==> src/rtl/vta_mem_read_arbiter.sv <==
// Round-robin arbiter sharing one AXI4 read channel (AR/R) between VTA read clients.
// One burst outstanding at a time; adds BASE_ADDR to client addresses and steers R
// beats to the owning client. Sticky flags report RRESP and RID errors.
module vta_mem_read_arbiter #(
    parameter int unsigned NUM_CLIENTS = 4,
    parameter int unsigned ADDR_WIDTH  = 64,
    parameter int unsigned DATA_WIDTH  = 64,
    parameter int unsigned ID_WIDTH    = 8,
    parameter logic [ADDR_WIDTH-1:0] BASE_ADDR = ADDR_WIDTH'(64'h0000_0020_0000_0000)
) (
    input  logic                             clk,
    input  logic                             rst,
    // Client side
    input  logic [NUM_CLIENTS-1:0]           c_ar_valid,
    output logic [NUM_CLIENTS-1:0]           c_ar_ready,
    input  logic [NUM_CLIENTS*ADDR_WIDTH-1:0] c_ar_addr,
    input  logic [NUM_CLIENTS*8-1:0]         c_ar_len,
    output logic [NUM_CLIENTS-1:0]           c_r_valid,
    input  logic [NUM_CLIENTS-1:0]           c_r_ready,
    output logic [DATA_WIDTH-1:0]            c_r_data,
    output logic                             c_r_last,
    // AXI4 AR master
    output logic                             m_ar_valid,
    input  logic                             m_ar_ready,
    output logic [ADDR_WIDTH-1:0]            m_ar_addr,
    output logic [ID_WIDTH-1:0]              m_ar_id,
    output logic [7:0]                       m_ar_len,
    output logic [2:0]                       m_ar_size,
    output logic [1:0]                       m_ar_burst,
    // AXI4 R master
    input  logic                             m_r_valid,
    output logic                             m_r_ready,
    input  logic [DATA_WIDTH-1:0]            m_r_data,
    input  logic                             m_r_last,
    input  logic [ID_WIDTH-1:0]              m_r_id,
    input  logic [1:0]                       m_r_resp,
    // Error reporting
    output logic                             err_resp,
    output logic                             err_id,
    input  logic                             err_clear
);

    localparam int unsigned IdxW = (NUM_CLIENTS > 1) ? $clog2(NUM_CLIENTS) : 1;
    localparam logic [2:0] ArSize = 3'($clog2(DATA_WIDTH / 8));

    typedef enum logic [1:0] {StIdle, StAddr, StData} state_e;

    state_e                  r_state, w_state_next;
    logic [IdxW-1:0]         r_last_grant;
    logic [IdxW-1:0]         r_grant;
    logic [ADDR_WIDTH-1:0]   r_addr;
    logic [7:0]              r_len;
    logic                    r_err_resp;
    logic                    r_err_id;

    logic                    w_win_found;
    logic [IdxW-1:0]         w_win_idx;
    logic [ADDR_WIDTH-1:0]   w_win_addr;
    logic [7:0]              w_win_len;
    logic                    w_ar_hs;
    logic                    w_beat;

    // Round-robin search starting one past the last completed grant, with wrap.
    always_comb begin
        int unsigned w_idx;
        w_win_found = 1'b0;
        w_win_idx   = '0;
        w_win_addr  = '0;
        w_win_len   = '0;
        w_idx       = 0;
        for (int unsigned k = 1; k <= NUM_CLIENTS; k++) begin
            w_idx = (32'(r_last_grant) + k) % NUM_CLIENTS;
            if (!w_win_found && c_ar_valid[w_idx]) begin
                w_win_found = 1'b1;
                w_win_idx   = IdxW'(w_idx);
                w_win_addr  = c_ar_addr[w_idx*ADDR_WIDTH +: ADDR_WIDTH];
                w_win_len   = c_ar_len[w_idx*8 +: 8];
            end
        end
    end

    // rst gating keeps ready low while reset is held even though state is already idle.
    assign w_ar_hs = (r_state == StIdle) && w_win_found && !rst;
    assign w_beat  = (r_state == StData) && m_r_valid && m_r_ready;

    // State register.
    always_ff @(posedge clk or posedge rst) begin
        if (rst) begin
            r_state <= StIdle;
        end else begin
            r_state <= w_state_next;
        end
    end

    // Next-state logic.
    always_comb begin
        w_state_next = r_state;
        unique case (r_state)
            StIdle:  if (w_ar_hs) w_state_next = StAddr;
            StAddr:  if (m_ar_ready) w_state_next = StData;
            StData:  if (w_beat && m_r_last) w_state_next = StIdle;
            default: w_state_next = StIdle;
        endcase
    end

    // Output logic: request accept, AR valid and R steering.
    always_comb begin
        c_ar_ready = '0;
        c_r_valid  = '0;
        m_ar_valid = 1'b0;
        m_r_ready  = 1'b0;
        if (w_ar_hs) begin
            c_ar_ready = NUM_CLIENTS'(1) << w_win_idx;
        end
        if (r_state == StAddr) begin
            m_ar_valid = 1'b1;
        end
        if (r_state == StData) begin
            m_r_ready = c_r_ready[r_grant];
            if (m_r_valid) begin
                c_r_valid = NUM_CLIENTS'(1) << r_grant;
            end
        end
    end

    // Latch the granted request and remember the owner of the last completed burst.
    always_ff @(posedge clk or posedge rst) begin
        if (rst) begin
            r_last_grant <= IdxW'(NUM_CLIENTS - 1);
            r_grant      <= '0;
            r_addr       <= '0;
            r_len        <= '0;
        end else begin
            if (w_ar_hs) begin
                r_grant <= w_win_idx;
                r_addr  <= w_win_addr + BASE_ADDR;
                r_len   <= w_win_len;
            end
            if (w_beat && m_r_last) begin
                r_last_grant <= r_grant;
            end
        end
    end

    // Sticky error flags; a new error in the clear cycle wins over the clear.
    always_ff @(posedge clk or posedge rst) begin
        if (rst) begin
            r_err_resp <= 1'b0;
            r_err_id   <= 1'b0;
        end else begin
            r_err_resp <= (r_err_resp && !err_clear) || (w_beat && (m_r_resp != 2'b00));
            r_err_id   <= (r_err_id && !err_clear) ||
                          (w_beat && (m_r_id != ID_WIDTH'(r_grant)));
        end
    end

    assign m_ar_addr  = r_addr;
    assign m_ar_id    = ID_WIDTH'(r_grant);
    assign m_ar_len   = r_len;
    assign m_ar_size  = ArSize;
    assign m_ar_burst = 2'b01;
    assign c_r_data   = m_r_data;
    assign c_r_last   = m_r_last;
    assign err_resp   = r_err_resp;
    assign err_id     = r_err_id;

endmodule

==> config.mk <==
export PLATFORM = asap7
export DESIGN_NAME = vta_mem_read_arbiter
export DESIGN_NICKNAME = d
export VERILOG_FILES = /design/src/rtl/vta_mem_read_arbiter.sv
export SDC_FILE = /design/constraint.sdc
export NUM_CORES = 1
export LEC_CHECK = 0
export ABC_AREA = 1
export BUFFER_PORTS_ARGS = -buffer_cell BUFx2_ASAP7_75t_R
export CORE_MARGIN = 1.5
export CORE_UTILIZATION = 40
export CORNER = BC
export DETAILED_ROUTE_END_ITERATION = 10
export GPL_TIMING_DRIVEN = 0
export HOLD_SLACK_MARGIN = 3.0
export PLACE_DENSITY = 0.68
export SLEW_MARGIN = 20
export SYNTH_ARGS = -nofsm -noshare
export SYNTH_HDL_FRONTEND = slang
export SYNTH_SLANG_ARGS = --single-unit
==> constraint.sdc <==
# times in ps, capacitances in fF
create_clock -name clk -period 1010 [get_ports clk]
set_clock_uncertainty 15 [all_clocks]
set_input_delay 101 -clock clk [delete_from_list [all_inputs] [get_ports clk]]
set_output_delay 101 -clock clk [all_outputs]
set_load 2 [all_outputs]
==> qor.csv, run 1 <==
metric,value,unit
outcome,finished clean,
Clock Sinks,80,
Hold Buf Count CTS,0,
CTS root buffer,BUFx8,
RSZ-0062 raised after global routing,no,
Seq cells post-synth,80,
GR Util All Layers,12.7,%
Synth Flop Type,DFFASRHQNx1,
Die X,25.8,µm
Post-DRT Antenna Nets,0,
Vias,19700,
internal power,1240,µW
CP cell instances,BUFx2 -> AOI21x1 -> NOR2x2 -> NAND2x2 -> BUFx6f -> NOR2x1 -> AO21x1 -> BUFx2 -> NOR2x1 -> NOR2x1 -> AND2x2 -> BUFx2,
CTS max path bufs,2,
DR pass1 iterations,4,
largest net degree at the start of global routing,30,
Post-Synthesis Cell Area,209,µm²
Core Area,517,µm²
Setup CP Type,reg -> out,
Switch Pwr,1530,µW
max_slew headroom,78.6,%
setup violators final,0,
CP max stage delay,54,ps
crit path launch,r_last_grant[1]$_DFFE_PP1P_,
sw frac,55.3,%
routability congestion estimate,0.621,
R2R setup slack,641,ps
"Max FO, Critical Path",10,
sequential share of the synthesized area,14.5,%
Worst EP required,894,ps
critical path endpoint category,primary output,
vias per cell,7.31,
Post-CTS Setup Bufs,0,
vias in the first global route,18200,
Setup TNS Final,0,ps
H-tree lvl count,3,
clock power share,3.7,%
Total Wirelength,7270,µm
final-report hold violation count,0,
Lkg Pwr,0.147,µW
Max Clk Rate,2.03,GHz
CP Data Arrival Time,377,ps
Buffers on Ports,462,
sequential power share,8.6,%
DR WL/cell,2.69,µm
Final Power,2770,µW
Critical R2R Capture,m_ar_addr[53]$_DFFE_PP0P_,
clock latency on the worst-skew pair,43,ps
cells after synthesis,1961,
GRT overflow,0,
Stages on worst setup path,12,
worst hold path type,reg -> reg,
DP Area,252,µm²
num ports,538,
die height,25.8,µm
final worst-path cycle share,48.8,%
Hold WS,23.4,ps
YS warnings,1,
Post-route DRC,0,
Worst-path clk slew,14,ps
commonest cells in the synthesized netlist,"NAND2x1 (306), AO21x1 (263), AND2x2 (259)",
critical path's top delay family,simple AND/OR/NAND/NOR gates,
cell taking the most area after synthesis,DFFASRHQNx1,
die area,668,µm²
FF-to-FF Start,r_last_grant[1]$_DFFE_PP1P_,
Worst Min Path Start,m_ar_addr[40]$_DFFE_PP0P_,
Total Nets Final,2902,
ANT cells,0,
Slew @ Worst Pin,68.3,ps
peak supply drop,2830,µV
Logic pwr share,87.7,%
first-pass GRT wire length,10700,µm
cell count of the worst reg-to-reg path,14,
critical path buffer and inverter count,4,
min cycle time layout,493,ps
slowest CP cell,DFFASRHQNx1,
DP HPWL,6160,µm
CTS tree,done,
design area,255,µm²
Syn-to-layout area delta,22.0,%
# rows,84,
PD cells,10900,nW/µm²
Yosys top cell area share,14.5,%
# resized after CTS,0,
crit path capture,c_ar_ready[3],
fill count,2924,
Synth area leaders,"DFFASRHQNx1 (15%), NAND2x1 (13%), AO21x1 (11%), AND2x2 (11%), NOR2x1 (9.5%)",
share of layout cells above drive strength 1,42.0,%
"count leader, synth",NAND2x1,
initial core utilization,40.4,%
1st-iter DRT viols,288,
Async SR Flop Fraction,100,%
synth unique cells,38,
Max-Cap Viols,0,
Critical Path Source Type,flip-flop,
TritonCTS buffer count,9,
syn avg cell area,0.106,µm²
Final Slew Violations,0,
registers in the layout (all words and copies together) (netlist names):
name          cells
err_id            1
r_state           2
r_last_grant      2
r_grant           2
err_resp          1
m_ar_addr        64
m_ar_len          8
power by group through the flow:
stage | clock network, µW | registers (µW) | logic [µW]
floorplan | 0 | 239 | 2040
global placement | 0 | 242 | 2400
detailed placement | 0 | 241 | 2420
CTS | 104 | 238 | 2430
global route | 108 | 241 | 2520
finish | 102 | 238 | 2430
metrics by stage:
step,cells,setup slack (ps),utilization (%)
2_1_floorplan,2050,464,-
3_3_place_gp,2680,350,48.6
3_5_place_dp,2683,527,48.8
4_1_cts,2699,513,49.3
5_1_grt,2699,496,49.3
6_report,2699,517,49.3
layer usage:
layer  part of all wire [%]  wire, µm  track usage (%)
M7                        0         0                0
M6                    0.055         4                0
M5                      5.2       381             4.10
M4                       13       942             4.62
M3                       47      3440             26.0
M2                       34      2510             26.9
layout make-up:
type | instances | area (µm²) | area share (%)
multi-input combinational | 1516 | 154 | 60.5
timing repair buffer | 465 | 34.6 | 13.6
sequential | 80 | 30.3 | 11.9
buffer | 213 | 17.6 | 6.90
inverter | 150 | 6.65 | 2.61
tap | 168 | 4.90 | 1.92
tie | 91 | 3.98 | 1.56
clock buffer | 11 | 1.88 | 0.739
clock inverter | 5 | 0.671 | 0.263
worst reg2reg max path, stage delays in order (launching register included):
cell and delay, ps:
DFFASRHQNx1 54, INVx1 30, AOI21x1 17, NOR2x2 23, INVx1 19, NAND2x2 27
BUFx6f 28, OAI21x1 16, NOR3x1 22, NOR2x1 25, NAND2x1 14, NOR2x1 14
NAND2x2 17, XOR2x1 18, AO21x2 15
logic make-up (layout without fill, tap and decap cells):
logic type,Yosys count,after routing,share of synthesized area [%]
AOI/OAI and AO/OA,585,585,30.6
DFF,80,80,14.5
other,2,91,0.0419
and+or+nand+nor,914,914,41.9
buffers and inverters,363,844,11.6
xor gates and xnor gates,17,17,1.36
how the worst min path moves through the flow:
stage	endpoint	slack [ps]	cells after the start
3_3_place_gp	m_ar_addr[40]$_DFFE_PP0P_	23	1
3_5_place_dp	m_ar_addr[40]$_DFFE_PP0P_	23	1
5_1_grt	m_ar_addr[40]$_DFFE_PP0P_	25	1
2_1_floorplan	m_ar_addr[40]$_DFFE_PP0P_	22	1
4_1_cts	m_ar_addr[40]$_DFFE_PP0P_	24	1
6_report	m_ar_addr[40]$_DFFE_PP0P_	23	1
cell usage in the layout (no fill, tap or decap), types with 9 or more instances in the layout:
| cell type | synthesis | final |
|---|---|---|
| NOR2x2 | 13 | 13 |
| OA22x2 | 45 | 45 |
| NOR3x1 | 61 | 61 |
| OAI21x1 | 87 | 87 |
| INVx1 | 148 | 147 |
| AND3x1 | 18 | 18 |
| NOR2x1 | 227 | 227 |
| AND2x2 | 259 | 259 |
| DFFASRHQNx1 | 80 | 80 |
| AO221x1 | 45 | 45 |
| BUFx8 | 0 | 9 |
| NAND2x1 | 306 | 306 |
| BUFx2 | 174 | 637 |
| OA21x2 | 15 | 15 |
| AO21x1 | 263 | 263 |
| NAND2x2 | 17 | 17 |
| AOI21x1 | 77 | 77 |
| XOR2x2 | 9 | 9 |
| BUFx3 | 19 | 19 |
| AO22x1 | 46 | 46 |
| TIEHIx1 | 1 | 83 |
Power figures use the tool's default switching activity.
==> inputs of run 2 (changes only) <==
--- a/config.mk
+++ b/config.mk
@@ -13,7 +13,7 @@
 export DETAILED_ROUTE_END_ITERATION = 10
 export GPL_TIMING_DRIVEN = 0
 export HOLD_SLACK_MARGIN = 3.0
-export PLACE_DENSITY = 0.68
+export PLACE_DENSITY = 0.71
 export SLEW_MARGIN = 20
 export SYNTH_ARGS = -nofsm -noshare
 export SYNTH_HDL_FRONTEND = slang
==> constraint.sdc (replaced) <==
# times in ps, capacitances in fF
create_clock -name clk -period 440 [get_ports clk]
set_clock_uncertainty 15 [all_clocks]
set_input_delay 44 -clock clk [delete_from_list [all_inputs] [get_ports clk]]
set_output_delay 44 -clock clk [all_outputs]
set_load 2 [all_outputs]
==> qor.csv, run 2 (same netlist as run 1, synthesis figures left out) <==
metric,value,unit,change
Syn-to-layout area delta,22.7,%,
Worst-path clk slew,14,ps,about the same
Worst EP required,381,ps,-513 ps
clock latency on the worst-skew pair,45,ps,about the same
critical path's most frequent cell,NOR2x1,,
min cycle time layout,427,ps,
Final Power,6410,µW,+130%
Switch Pwr,3540,µW,+130%
Post-DRT Antenna Nets,0,,unchanged
CP Data Arrival Time,368,ps,-9 ps
vias per cell,7.32,,+0.13%
num ports,538,,unchanged
PnR worst setup slack,13.0,ps,-504 ps
internal power,2870,µW,+130%
CTS root buffer,BUFx8,,
outcome,finished clean,,
Buffers on Ports,462,,unchanged
critical path buffer and inverter count,5,,+1
vias in the first global route,18300,,+0.51%
Register Area,30.3,µm²,unchanged
R2R setup slack,61,ps,-580 ps
setup violators final,0,,unchanged
Clock Sinks,80,,unchanged
sw frac,55.2,%,-0.13 points
peak supply drop,6240,µV,+120%
slowest CP cell,DFFASRHQNx1,,
die height,25.8,µm,unchanged
Core Area,517,µm²,unchanged
GRT overflow,0,,unchanged
Total Wirelength,7270,µm,about the same
share of layout cells above drive strength 1,42.4,%,+0.47 points
sequential power share,8.5,%,about the same
RSZ-0062 raised after global routing,no,,
M3 WL post-DR,3450,µm,+0.55%
"most common cell after layout, fill and taps aside",BUFx2,,
worst hold path type,in -> reg,,
Lkg Pwr,0.148,µW,+0.99%
clock power share,3.6,%,about the same
# rows,84,,unchanged
Vias,19900,,+0.83%
Setup CP Type,reg -> out,,
critical path endpoint category,primary output,,
M4 WL,996,µm,+5.7%
design area,256,µm²,+0.54%
"Max FO, Critical Path",10,,unchanged
CP max stage delay,44,ps,-10 ps
M2 wire length,2420,µm,-3.5%
Critical R2R Capture,m_ar_addr[53]$_DFFE_PP0P_,,
routability congestion estimate,0.619,,-0.34%
Logic pwr share,87.8,%,about the same
DR pass1 iterations,4,,unchanged
CTS max path bufs,2,,unchanged
multi-input combinational cell area,154,µm²,unchanged
final-report hold violation count,0,,unchanged
Max Clk Rate,2.34,GHz,
DP Area,252,µm²,-0.13%
most frequent cells in the layout,"BUFx2 (641), NAND2x1 (306), AO21x1 (263), AND2x2 (259), NOR2x1 (227)",,
Slew @ Worst Pin,103,ps,+34.4 ps
Final Slew Violations,0,,unchanged
CP cell instances,BUFx6f -> XNOR2x2 -> NAND2x2 -> NAND2x2 -> BUFx4f -> BUFx4f -> NOR2x1 -> AO21x1 -> BUFx3 -> NOR2x1 -> NOR2x1 -> AND2x2 -> BUFx2,,
final worst-path cycle share,97.1,%,
TritonCTS buffer count,9,,unchanged
max_slew headroom,67.9,%,-11 points
Critical Path Source Type,flip-flop,,
DP HPWL,6170,µm,about the same
PD cells,25000,nW/µm²,+130%
fill count,2920,,-0.14%
1st-iter DRT viols,332,,+15%
die area,668,µm²,unchanged
DR WL/cell,2.67,µm,-0.73%
WHS Path Cells,4,,+3
pre-CTS setup slack,50.2,ps,-477 ps
GR Util All Layers,12.6,%,-0.097 points
max FFs per register,64,,unchanged
Die X,25.8,µm,unchanged
largest net degree at the start of global routing,34,,+13%
Post-route DRC,0,,unchanged
FF-to-FF Start,r_last_grant[1]$_DFFE_PP1P_,,
first-pass GRT wire length,10600,µm,-0.91%
CTS tree,done,,
initial core utilization,40.4,%,unchanged
ANT cells,0,,unchanged
hold endpoint,err_resp$_DFF_PP0_,,
Total Nets Final,2921,,+0.65%
Max-Cap Viols,0,,unchanged
cell count of the worst reg-to-reg path,14,,unchanged
H-tree lvl count,3,,unchanged
Worst Min Path Start,m_r_resp[0],,
critical path's top delay family,buffers and inverters,,
## run 2: cell count changes in the layout (fill, tap and decap cells not counted), moves of 2 or more
cell and change:
BUFx2 +4, INVx5 +3, INVx4 -2, BUFx3 +15
## run 2: worst max path at each step
stage / start / slack (ps) / end / cells after the start
3_5_place_dp: r_last_grant[1]$_DFFE_PP1P_ / 50 / c_ar_ready[2] / 12
3_3_place_gp: rst / -104 / c_ar_ready[2] / 9
6_report: r_last_grant[0]$_DFFE_PP1P_ / 13 / c_ar_ready[3] / 13
2_1_floorplan: rst / 8 / c_ar_ready[0] / 6
5_1_grt: r_last_grant[0]$_DFFE_PP1P_ / 1 / c_ar_ready[2] / 13
4_1_cts: r_last_grant[1]$_DFFE_PP1P_ / 8 / c_ar_ready[2] / 13
## run 2: per-layer routing
metal | vias up | GRT usage, % | share of wire [%]
M3 | 1711 | 25.8 | 48
M5 | 2 | 4.07 | 5.4
M2 | 10400 | 26.5 | 33
M7 | - | 0 | 0
M6 | 0 | 0 | 0
M1 | 7455 | - | -
M4 | 333 | 4.74 | 14
## run 2: final cells by class
cell class	count	share of cell area [%]
repair buffers	484	14.1
inverters	150	2.60
tie cells	91	1.55
clock inverters	6	0.313
clock buffers	10	0.683
multi-input cells	1516	60.2
well taps	168	1.91
flip-flops and latches	80	11.8
plain buffers	213	6.87
## run 2: metrics by stage
step           TNS [ps]  std cells  util [%]  hold slack [ps]
6_report              0       2718      49.5             8.05
5_1_grt               0       2718      49.5             5.09
4_1_cts               0       2705      49.3             6.51
3_5_place_dp          0       2682      48.7             23.3
3_3_place_gp      -4023       2680      48.6             23.2
2_1_floorplan         0       2050         -             21.9
## run 2: power groups by stage
stage               combinational (µW)  sequential, µW  clock (µW)
finish                            5630             547         233
global route                      5830             554         245
CTS                               5570             548         235
detailed placement                5550             554           0
global placement                  5500             555           0
floorplan                         4670             548           0
## run 2: what timing repair did
| item | 4_1_cts | 5_1_grt |
|---|---|---|
| hold endpoints to repair | 11 | 0 |
| gates cloned | 0 | 0 |
| resized for setup | 0 | 2 |
| setup buffers | 1 | 13 |
| endpoints found under the setup margin | 2 | 2 |
| pin swaps | 1 | 2 |
| hold buffers | 6 | 0 |
## run 2: worst min-delay path: stages
cell,delay [ps]
BUFx2,11
NOR2x1,6
BUFx2,12
OAI22x1,6
